File: src/rtl/iq_mag_sched.sv
// Round-robin scheduler sharing one I^2+Q^2 pipeline among NUM_CH requesters,
// with a channel-tag delay line and a credit-protected FWFT result FIFO.
// Optional IQ_SCHED_ERR_EN: sticky tag/result misalignment flag on err.
module iq_mag_sched #(
    parameter int IQ_DATA_WIDTH = 32,
    parameter int NUM_CH        = 4,
    parameter int PIPE_LATENCY  = 6,
    parameter int FIFO_DEPTH    = 8,
    localparam int CH_W         = (NUM_CH > 1) ? $clog2(NUM_CH) : 1
) (
    input  logic                            clk,
    input  logic                            rst_n,
    input  logic [NUM_CH-1:0]               req_val,
    output logic [NUM_CH-1:0]               req_rdy,
    input  logic [NUM_CH*IQ_DATA_WIDTH-1:0] req_i,
    input  logic [NUM_CH*IQ_DATA_WIDTH-1:0] req_q,
    output logic                            pipe_val,
    output logic [IQ_DATA_WIDTH-1:0]        pipe_i,
    output logic [IQ_DATA_WIDTH-1:0]        pipe_q,
    input  logic [IQ_DATA_WIDTH-1:0]        pipe_result,
    input  logic                            pipe_result_val,
    output logic [IQ_DATA_WIDTH-1:0]        result,
    output logic [CH_W-1:0]                 result_ch,
    output logic                            result_val,
    input  logic                            result_rdy,
    output logic                            err
);
    localparam int PTR_W = $clog2(FIFO_DEPTH);
    localparam int CNT_W = PTR_W + 1;
    localparam logic [CH_W:0]   NUM_CH_C = (CH_W+1)'(NUM_CH);
    localparam logic [CH_W-1:0] LAST_CH  = CH_W'(NUM_CH - 1);
    localparam logic [CNT_W:0]  DEPTH_C  = (CNT_W+1)'(FIFO_DEPTH);

    logic [CH_W-1:0]          ptr_reg;
    logic [CH_W-1:0]          win;
    logic [CH_W:0]            cand;
    logic                     any_req;
    logic                     has_credit;
    logic                     handshake;
    logic                     push;
    logic                     pop;
    logic [CNT_W:0]           used;

    logic                     pipe_val_reg;
    logic [IQ_DATA_WIDTH-1:0] pipe_i_reg;
    logic [IQ_DATA_WIDTH-1:0] pipe_q_reg;
    logic [CH_W-1:0]          pipe_ch_reg;
    logic [CNT_W-1:0]         inflight_reg;

    logic                     tag_val [PIPE_LATENCY];
    logic [CH_W-1:0]          tag_ch  [PIPE_LATENCY];

    logic [IQ_DATA_WIDTH-1:0] mem_data [FIFO_DEPTH];
    logic [CH_W-1:0]          mem_ch   [FIFO_DEPTH];
    logic [PTR_W-1:0]         wr_ptr_reg;
    logic [PTR_W-1:0]         rd_ptr_reg;
    logic [CNT_W-1:0]         count_reg;

    // Credit covers both samples still in the pipe and entries already queued,
    // so a result always has a FIFO slot when it pops out of the pipeline.
    assign used       = {1'b0, inflight_reg} + {1'b0, count_reg};
    assign has_credit = (used < DEPTH_C);

    always_comb begin
        any_req = 1'b0;
        win     = '0;
        cand    = '0;
        for (int i = 0; i < NUM_CH; i++) begin
            cand = {1'b0, ptr_reg} + (CH_W+1)'(i);
            if (cand >= NUM_CH_C) begin
                cand = cand - NUM_CH_C;
            end
            if (!any_req && req_val[cand[CH_W-1:0]]) begin
                any_req = 1'b1;
                win     = cand[CH_W-1:0];
            end
        end
    end

    assign handshake = any_req & has_credit;

    for (genvar gi = 0; gi < NUM_CH; gi++) begin : g_rdy
        assign req_rdy[gi] = handshake && (win == CH_W'(gi));
    end

    always_ff @(posedge clk or negedge rst_n) begin
        if (!rst_n) begin
            ptr_reg      <= '0;
            pipe_val_reg <= 1'b0;
            pipe_i_reg   <= '0;
            pipe_q_reg   <= '0;
            pipe_ch_reg  <= '0;
            inflight_reg <= '0;
        end else begin
            pipe_val_reg <= handshake;
            if (handshake) begin
                ptr_reg     <= (win == LAST_CH) ? '0 : win + 1'b1;
                pipe_i_reg  <= req_i[win*IQ_DATA_WIDTH +: IQ_DATA_WIDTH];
                pipe_q_reg  <= req_q[win*IQ_DATA_WIDTH +: IQ_DATA_WIDTH];
                pipe_ch_reg <= win;
            end
            // Counted at the grant so the registered issue stage is never unprotected.
            case ({handshake, push})
                2'b10:   inflight_reg <= inflight_reg + 1'b1;
                2'b01:   inflight_reg <= inflight_reg - 1'b1;
                default: inflight_reg <= inflight_reg;
            endcase
        end
    end

    assign pipe_val = pipe_val_reg;
    assign pipe_i   = pipe_i_reg;
    assign pipe_q   = pipe_q_reg;

    for (genvar gi = 0; gi < PIPE_LATENCY; gi++) begin : g_tag
        if (gi == 0) begin : g_head
            always_ff @(posedge clk or negedge rst_n) begin
                if (!rst_n) begin
                    tag_val[gi] <= 1'b0;
                    tag_ch[gi]  <= '0;
                end else begin
                    tag_val[gi] <= pipe_val_reg;
                    tag_ch[gi]  <= pipe_ch_reg;
                end
            end
        end else begin : g_body
            always_ff @(posedge clk or negedge rst_n) begin
                if (!rst_n) begin
                    tag_val[gi] <= 1'b0;
                    tag_ch[gi]  <= '0;
                end else begin
                    tag_val[gi] <= tag_val[gi-1];
                    tag_ch[gi]  <= tag_ch[gi-1];
                end
            end
        end
    end

`ifdef IQ_SCHED_ERR_EN
    logic err_reg;

    assign push = pipe_result_val & tag_val[PIPE_LATENCY-1];

    always_ff @(posedge clk or negedge rst_n) begin
        if (!rst_n) begin
            err_reg <= 1'b0;
        end else if (pipe_result_val != tag_val[PIPE_LATENCY-1]) begin
            err_reg <= 1'b1;
        end
    end

    assign err = err_reg;
`else
    assign push = pipe_result_val;
    assign err  = 1'b0;
`endif

    assign result_val = (count_reg != '0);
    assign pop        = result_val & result_rdy;

    always_ff @(posedge clk) begin
        if (push) begin
            mem_data[wr_ptr_reg] <= pipe_result;
            mem_ch[wr_ptr_reg]   <= tag_ch[PIPE_LATENCY-1];
        end
    end

    always_ff @(posedge clk or negedge rst_n) begin
        if (!rst_n) begin
            wr_ptr_reg <= '0;
            rd_ptr_reg <= '0;
            count_reg  <= '0;
        end else begin
            if (push) begin
                wr_ptr_reg <= wr_ptr_reg + 1'b1;
            end
            if (pop) begin
                rd_ptr_reg <= rd_ptr_reg + 1'b1;
            end
            case ({push, pop})
                2'b10:   count_reg <= count_reg + 1'b1;
                2'b01:   count_reg <= count_reg - 1'b1;
                default: count_reg <= count_reg;
            endcase
        end
    end

    // Fall-through head: the entry is visible as soon as count is non-zero.
    assign result    = mem_data[rd_ptr_reg];
    assign result_ch = mem_ch[rd_ptr_reg];

endmodule
File: config.mk
export PLATFORM = ihp-sg13g2
export DESIGN_NAME = iq_mag_sched
export DESIGN_NICKNAME = d
export VERILOG_FILES = /design/src/rtl/iq_mag_sched.sv
export SDC_FILE = /design/constraint.sdc
export NUM_CORES = 1
export LEC_CHECK = 0
export BUFFER_PORTS_ARGS = -buffer_cell sg13g2_buf_2
export CORE_UTILIZATION = 25
export DETAILED_ROUTE_END_ITERATION = 10
export PLACE_DENSITY_LB_ADDON = 0.2
export SLEW_MARGIN = 0
export SYNTH_ARGS = -nofsm -noshare
export SYNTH_HDL_FRONTEND = slang
export SYNTH_SLANG_ARGS = --single-unit
export TNS_END_PERCENT = 30
File: constraint.sdc
create_clock -name clk -period 3.9 [get_ports clk]
set_input_delay 0.585 -clock clk [delete_from_list [all_inputs] [get_ports clk]]
set_output_delay 0.585 -clock clk [all_outputs]
set_load 0.03 [all_outputs]
==> impl_metrics.toml, run 1 <==
[layout]
drive_above_1_share_pct = 24.50
largest_register_ffs = 256
n_antenna_cell = 0
fin_nets = 2213
final_util_pct = 31.24
final_cells = 1918
syn2layout_area_growth_pct = 23.30
final_area_mm2 = 0.03991

[clock_tree]
htreeDepth = 3
cts-buffers-inserted = 55
cts.sinks = 367
cts.clk_slew.worst_paths_ns = 0.02
ctsLongestPathBuffers = 3
cts_hold_buf = 0
cts_tree = "done"
post-cts-setup-buffers = 0
clock_latency_ns = 0.28
cts.repair.resized = 0
cts-root-buf = "buf_16"

[synthesis]
syn_area_per_cell_um2 = 26.82
yosysWarningCount = 1
ys_top_cells_by_count = "mux2_1, dfrbpq_1, mux4_1, buf_2, buf_1"
synth_seq_cells = 367
synthTopCellsByArea = "dfrbpq_1, mux2_1, mux4_1"
ys_seq_area_share_pct = 55.55
yosys.area.top_type = "dfrbpq_1"
yosysUniqueCellTypes = 34
yosysMostFrequentCell = "mux2_1"
postSynthCellCount = 1207
synth_top_area_share_pct = 55.55
netlist_area_mm2 = 0.03237
synth-main-ff-cell = "dfrbpq_1"

[floorplan]
num_rows = 94
io-pin-count = 401
start_util_pct = 25.34
fp.dieW_um = 394.8
die_h_um = 394.8
dieArea_mm2 = 0.1559
core_area_mm2 = 0.1277
tap_cells = 0

[timing]
tightestPinTransition_ns = 0.6980
worst_slack_ns = 1.376
fin_tns_setup_ns = 0
skew_ns = 0.006198
slew_viol_final = 0
hold-worst-slack_ns = 0.1878
slew_headroom_pct = 72.16
post-route-period-util_pct = 64.71
finalHoldViolCount = 0
min_period_ns = 2.524
rsz0062_at_grt = "false"
timing.fmax_mhz = 396.2
setup_viol = 0
fanout_violations = 0

[global_routing]
grt_max_degree = 9
grt_pass1_wl_um = 108200
track_usage_pct = 6.204
grt_antenna_before_repair = 0
first_global_vias = 13230
grt.overflow.total = 0

[route]
wl_metal3_um = 37050
dr.pass1.iters = 4
post_drt_wl_per_cell_um = 39.75
vias_per_cell = 5.950
ant_nets = 0
drt-total-wl_um = 76240
wl_metal2_um = 38330
drc = 0
wl_metal4_um = 853
first_iter_violations = 373
top_layer = "Metal4"
dr_total_vias = 11410

[power]
power_mw = 17.30
peakVddDrop_mv = 3.171
power_density_mw_per_mm2 = 433.5
leakage_nw = 5754

[placement]
pre_cts_ws_ns = 1.254
dp_cells = 1860
dpl_cell_area_mm2 = 0.03732
place_congestion = 0.6218
hpwl_um = 59590
io_buffer_count = 399

[critical_path]
cp.arrival_ns = 1.94
crit_path_top_delay_cell = "mux4_1"
crit_path_cell_trace = "buf_1, buf_2, buf_1, mux4_1, mux2_1, buf_2"
cp_slowest_stage_delay_ns = 0.31
cp_num_buf_inv = 4
required_ns = 3.31
start_kind = "flip-flop"
path_max_fanout = 7
critPathCaptureType = "primary output"
critPathTopFamily = "buffers and inverters"
path_class = "reg2out"

[worst_hold_path]
hold_path.class = "reg2reg"

[flow_run]
maxCapViolations = 0

[run_status]
status = "completed"
[power breakdown]
| part | internal [mW] | switching [mW] |
|---|---|---|
| logic | 3.08 | 2.60 |
| clock network | 2.13 | 1.15 |
| registers | 7.67 | 0.672 |
| total | 12.9 | 4.42 |
[final cells by class]
| cell class | instances | area (um^2) |
|---|---|---|
| clock buffers | 57 | 2586 |
| fillers | 8155 | 87830 |
| tie cells | 273 | 1981 |
| inverters | 38 | 215.9 |
| repair buffers | 523 | 4531 |
| flip-flops and latches | 367 | 17980 |
| clock inverters | 1 | 5.443 |
| multi-input cells | 659 | 12610 |
[path summary, 6_finish.rpt]
check	startpoint	to	slack (ns)	cells past startpoint
setup / recovery	rd_ptr_reg[0]$_DFFE_PN0P_	result_ch[1]	1.38	6
hold reg to reg	tag_ch[3]$_DFF_PN0_	tag_ch[1]$_DFF_PN0_	0.19	0
min in group asynchronous	rst_n	pipe_q[6]$_DFFE_PN0P_	0.54	1
hold / removal	tag_ch[3]$_DFF_PN0_	tag_ch[1]$_DFF_PN0_	0.19	0
max in group asynchronous	rst_n	pipe_i[29]$_DFFE_PN0P_	2.58	4
setup reg to reg	ptr_reg[1]$_DFFE_PN0P_	pipe_q[20]$_DFFE_PN0P_	1.68	6
[cells in the final DEF (no fill, tap or decap)]
master    synthesis  final
tiehi             1    272
nand3_1           5      5
a22oi_1          32     32
a221oi_1         31     31
buf_2            59    405
nor3_2            1      1
and4_1            2      2
inv_2             5      5
nand4_1           4      4
nor2b_1           4      4
nand2_1          39     39
a21oi_1           3      3
xor2_1            3      3
nor3_1            3      3
nor2_1           15     15
nand2b_1          6      6
tielo             1      1
nor2_2            1      1
xnor2_1          11     11
o21ai_1           9      9
mux2_1          372    372
or2_1             2      2
buf_16            3     57
and2_1            3      3
inv_1            33     34
mux4_1          103    103
mux2_2            1      1
nor4_1            3      3
buf_1            55    118
a21o_1            3      3
dfrbpq_1        367    367
nand3b_1          3      3
[kinds of logic after synthesis]
| logic type | Yosys count | share of synthesized area [%] |
|---|---|---|
| simple gates | 91 | 2.382 |
| xor+xnor | 14 | 0.6278 |
| flops | 367 | 55.55 |
| other cells | 2 | 0.04484 |
| compound gates | 78 | 2.917 |
| mux | 476 | 33.04 |
| buf+inv | 179 | 5.443 |
[layer usage]
metal / vias to the layer above / track usage, %
Metal5: - / 0
Metal4: 0 / 0.05634
Metal3: 94 / 11.29
Metal2: 5330 / 13.61
Metal1: 5989 / -
No activity file was read; power rests on OpenSTA's default activity.
==> inputs of run 2 (changes only) <==
Clock period 3.9 ns to 2.3 ns, I/O delays scaled along.
==> run 2 against run 1 <==
  * Global-route usage is 0.10 points higher
  * Hold slack better by 0.0030 ns
  * Sequential share of layout area is 0.29 points lower
  * Register-to-register slack worse by 1.1 ns
  * Cell count is 1.2% higher
  * Total power is 70% higher
  * Utilization is 0.20 points higher
  * Via count is 0.84% higher
  * Clock power is 70% higher
  * Non-clock buffer count is 23 higher
==> impl_metrics.toml, run 2 (same netlist as run 1, synthesis figures left out) <==
[clock_tree]
cts-buffers-inserted = 55
ctsLongestPathBuffers = 3
post-cts-setup-buffers = 0
cts_tree = "done"
cts.sinks = 367
clock_latency_ns = 0.29
htreeDepth = 3
cts-root-buf = "buf_16"
cts_hold_buf = 0
cts.clk_slew.worst_paths_ns = 0.03
cts.repair.resized = 0

[route]
ant_nets = 0
dr_total_vias = 11510
dr.pass1.iters = 4
post_drt_wl_per_cell_um = 39.98
vias_per_cell = 5.929
drc = 0
drt-total-wl_um = 77600
first_iter_violations = 455

[global_routing]
grt.overflow.total = 0
grt_antenna_before_repair = 0
grt_max_degree = 9
track_usage_pct = 6.307
first_global_vias = 13460
grt_pass1_wl_um = 109800

[timing]
slew_viol_final = 0
worst_slack_ns = 0.3481
min_period_ns = 1.952
fin_tns_setup_ns = 0
post-route-period-util_pct = 84.87
hold-worst-slack_ns = 0.1908
rsz0062_at_grt = "false"
skew_ns = 0.007208
setup_viol = 0
tightestPinTransition_ns = 0.6951
slew_headroom_pct = 72.28
finalHoldViolCount = 0
timing.fmax_mhz = 512.3
fanout_violations = 0

[power]
peakVddDrop_mv = 6.234
power_density_mw_per_mm2 = 731.8
leakage_nw = 5734
power_mw = 29.40

[layout]
n_antenna_cell = 0
fin_nets = 2236
largest_register_ffs = 256
layout_commonest_cell = "buf_2"
multiInputGateArea_mm2 = 0.01261
syn2layout_area_growth_pct = 24.10
num-fill-cells = 8202
mostFrequentLayoutCells = "buf_2, mux2_1, dfrbpq_1"
regArea_mm2 = 0.01798
final_area_mm2 = 0.04017
drive_above_1_share_pct = 25.61

[critical_path]
critPathCaptureType = "primary output"
path_max_fanout = 8
required_ns = 1.96
reg2reg_setup_slack_ns = 0.57
r2r_cells = 7
cp.arrival_ns = 1.61
path_class = "reg2out"
start_kind = "flip-flop"
timing.rr.end = "pipe_q[22]$_DFFE_PN0P_"
regToRegStartpoint = "ptr_reg[1]$_DFFE_PN0P_"

[run_status]
status = "completed"

[worst_hold_path]
min-delay-start = "tag_ch[3]$_DFF_PN0_"
hold-path-endpoint = "tag_ch[1]$_DFF_PN0_"
hold_path.class = "reg2reg"
whs_path_depth = 0

[placement]
hpwl_um = 60940
dpl_cell_area_mm2 = 0.03758
io_buffer_count = 399
place_congestion = 0.6344
pre_cts_ws_ns = 0.4127

[floorplan]
start_util_pct = 25.34
tap_cells = 0
num_rows = 94
fp.dieW_um = 394.8
dieArea_mm2 = 0.1559
io-pin-count = 401
core_area_mm2 = 0.1277
die_h_um = 394.8

[flow_run]
maxCapViolations = 0
-- run 2: cell count changes in the layout (fill, tap and decap cells not counted), sizes merged --
cell	before	now
buf	580	603
-- run 2: metal layers --
layer / wire length, um / up-vias / global-route usage, % / share of wire [%]
Metal5: 0 / - / 0 / 0
Metal4: 765 / 0 / 0.1234 / 0.99
Metal3: 37690 / 87 / 11.33 / 49
Metal2: 39140 / 5379 / 13.96 / 50
Metal1: - / 6043 / - / -
-- run 2: worst max-delay path, cell delays in order, from the launching register on --
cell and delay (ns):
dfrbpq_1 0.34, buf_4 0.24, buf_4 0.19, mux4_1 0.26, mux2_1 0.16, buf_2 0.13
-- run 2: through the flow --
stage                     std cells  utilization, %
after CTS                      1941           31.44
after detailed placement       1883           29.42
after global routing           1941           31.44
after global placement         1883           29.42
after floorplan                1478               -
final                          1941           31.44
-- run 2: report_power, final --
part | total [mW] | internal, mW | switching [mW]
logic | 9.64 | 5.28 | 4.36
registers | 14.2 | 13.0 | 1.16
clock network | 5.59 | 3.61 | 1.98
total | 29.4 | 21.9 | 7.51
-- run 2: final cells by class --
class / instances / share of cell area [%]
tie cells: 273 / 4.932
flip-flops and latches: 367 / 44.76
clock buffers: 57 / 6.437
multi-input cells: 659 / 31.40
clock inverters: 1 / 0.01355
repair buffers: 546 / 11.92
inverters: 38 / 0.5375
-- run 2: worst max path at each step --
stage | end | start
final | result[25] | rd_ptr_reg[0]$_DFFE_PN0P_
after CTS | result[25] | rd_ptr_reg[0]$_DFFE_PN0P_
after detailed placement | pipe_q[14]$_DFFE_PN0P_ | req_val[2]
after global routing | result[13] | rd_ptr_reg[0]$_DFFE_PN0P_
after global placement | pipe_q[18]$_DFFE_PN0P_ | req_val[2]
after floorplan | req_rdy[3] | req_val[3]
==> inputs of run 3 (changes only) <==
Clock period 2.3 ns to 2 ns, I/O delays scaled along.
==> run 3 against run 2 <==
  * Via count down 0.50%
  * Non-clock buffer count shrank 1
  * Critical path depth is the same
  * Clock-buffer cell count did not move
  * Die area did not move
  * Sequential power grew 15%
  * Largest power group unchanged
==> impl_metrics.toml, run 3 (same netlist as run 1, synthesis figures left out) <==
[run_status]
status = "completed"

[floorplan]
die_h_um = 394.8
num_rows = 94
dieArea_mm2 = 0.1559
tap_cells = 0
start_util_pct = 25.34
io-pin-count = 401
fp.dieW_um = 394.8
core_area_mm2 = 0.1277

[clock_tree]
cts_hold_buf = 0
ctsLongestPathBuffers = 3
cts-buffers-inserted = 55
cts.repair.resized = 0
clock_latency_ns = 0.28
post-cts-setup-buffers = 0
cts.sinks = 367
htreeDepth = 3
cts-root-buf = "buf_16"
cts_tree = "done"
cts.clk_slew.worst_paths_ns = 0.03

[critical_path]
start_kind = "flip-flop"
path_max_fanout = 8
timing.rr.end = "pipe_q[16]$_DFFE_PN0P_"
worstSetupStartpoint = "rd_ptr_reg[0]$_DFFE_PN0P_"
cp.arrival_ns = 1.51
reg2reg_setup_slack_ns = 0.43
r2r_cells = 8
regToRegStartpoint = "ptr_reg[0]$_DFFE_PN0P_"
path_class = "reg2out"
critPathCaptureType = "primary output"
required_ns = 1.70

[timing]
fin_tns_setup_ns = 0
post-route-period-util_pct = 90.34
slew_viol_final = 0
skew_ns = 0.005860
tightestPinTransition_ns = 0.4560
finalHoldViolCount = 0
hold-worst-slack_ns = 0.1874
min_period_ns = 1.807
fanout_violations = 0
setup_viol = 0
worst_slack_ns = 0.1932
slew_headroom_pct = 81.81
rsz0062_at_grt = "false"
timing.fmax_mhz = 553.5

[power]
power_density_mw_per_mm2 = 840.2
peakVddDrop_mv = 7.359
leakage_nw = 5744
power_mw = 33.84

[global_routing]
grt_pass1_wl_um = 108800
track_usage_pct = 6.242
grt.overflow.total = 0
grt_antenna_before_repair = 0
grt_max_degree = 9
first_global_vias = 13260

[route]
dr.pass1.iters = 4
dr_total_vias = 11450
first_iter_violations = 420
post_drt_wl_per_cell_um = 39.43
drt-total-wl_um = 76500
vias_per_cell = 5.903
drc = 0
ant_nets = 0

[layout]
fin_nets = 2235
largest_register_ffs = 256
syn2layout_area_growth_pct = 24.45
mostFrequentLayoutCells = "buf_2, mux2_1, dfrbpq_1"
drive_above_1_share_pct = 26.34
layout_commonest_cell = "buf_2"
n_antenna_cell = 0
final_util_pct = 31.53

[placement]
pre_cts_ws_ns = 0.2996
io_buffer_count = 399
place_congestion = 0.6307
hpwl_um = 60290

[flow_run]
maxCapViolations = 0

[worst_hold_path]
whs_path_depth = 0
hold-path-endpoint = "tag_ch[1]$_DFF_PN0_"
min-delay-start = "tag_ch[3]$_DFF_PN0_"
hold_path.class = "reg2reg"
## run 3: changes by cell type in the layout (fill, tap and decap cells not counted)
cell   delta
buf_1    -15
buf_2     +8
buf_4     -1
buf_8     +7
## run 3: worst max-delay path: stages, from the launching register on
cell and delay, ns:
dfrbpq_1 0.23, buf_4 0.18, buf_2 0.24, mux4_1 0.29, mux2_1 0.15, buf_2 0.13
## run 3: power breakdown
part	switching, mW	total (mW)	internal, mW
clock network	2.23	6.38	4.15
registers	1.31	16.3	14.9
logic	5.05	11.2	6.16
total	8.59	33.8	25.3
## run 3: per-stage QoR
step	std cells	instance area [um^2]
finish	1940	40280
global route	1940	40280
CTS	1940	40280
detailed placement	1882	37690
global placement	1882	37690
floorplan	1478	34340
## run 3: how the worst max path moves through the flow
stage / to / slack (ns) / cells past startpoint
final: result[4] / 0.19 / 5
after global routing: result[4] / 0.01 / 5
after CTS: result[4] / 0.08 / 5
after detailed placement: pipe_q[16]$_DFFE_PN0P_ / 0.30 / 9
after global placement: pipe_q[22]$_DFFE_PN0P_ / 0.32 / 9
after floorplan: req_rdy[3] / 0.41 / 9
## run 3: layout make-up
type | count | area [um^2]
fillers | 8126 | 87460
flip-flops and latches | 367 | 17980
multi-input cells | 659 | 12610
repair buffers | 545 | 4903
clock buffers | 57 | 2586
tie cells | 273 | 1981
inverters | 38 | 215.9
clock inverters | 1 | 5.443
## run 3: routing by layer
layer	wire, um	part of all wire (%)	vias to the layer above	track usage, %
Metal5	0	0	-	0
Metal4	714	0.93	0	0.04024
Metal3	37410	49	88	11.39
Metal2	38380	50	5318	13.67
Metal1	-	-	6045	-
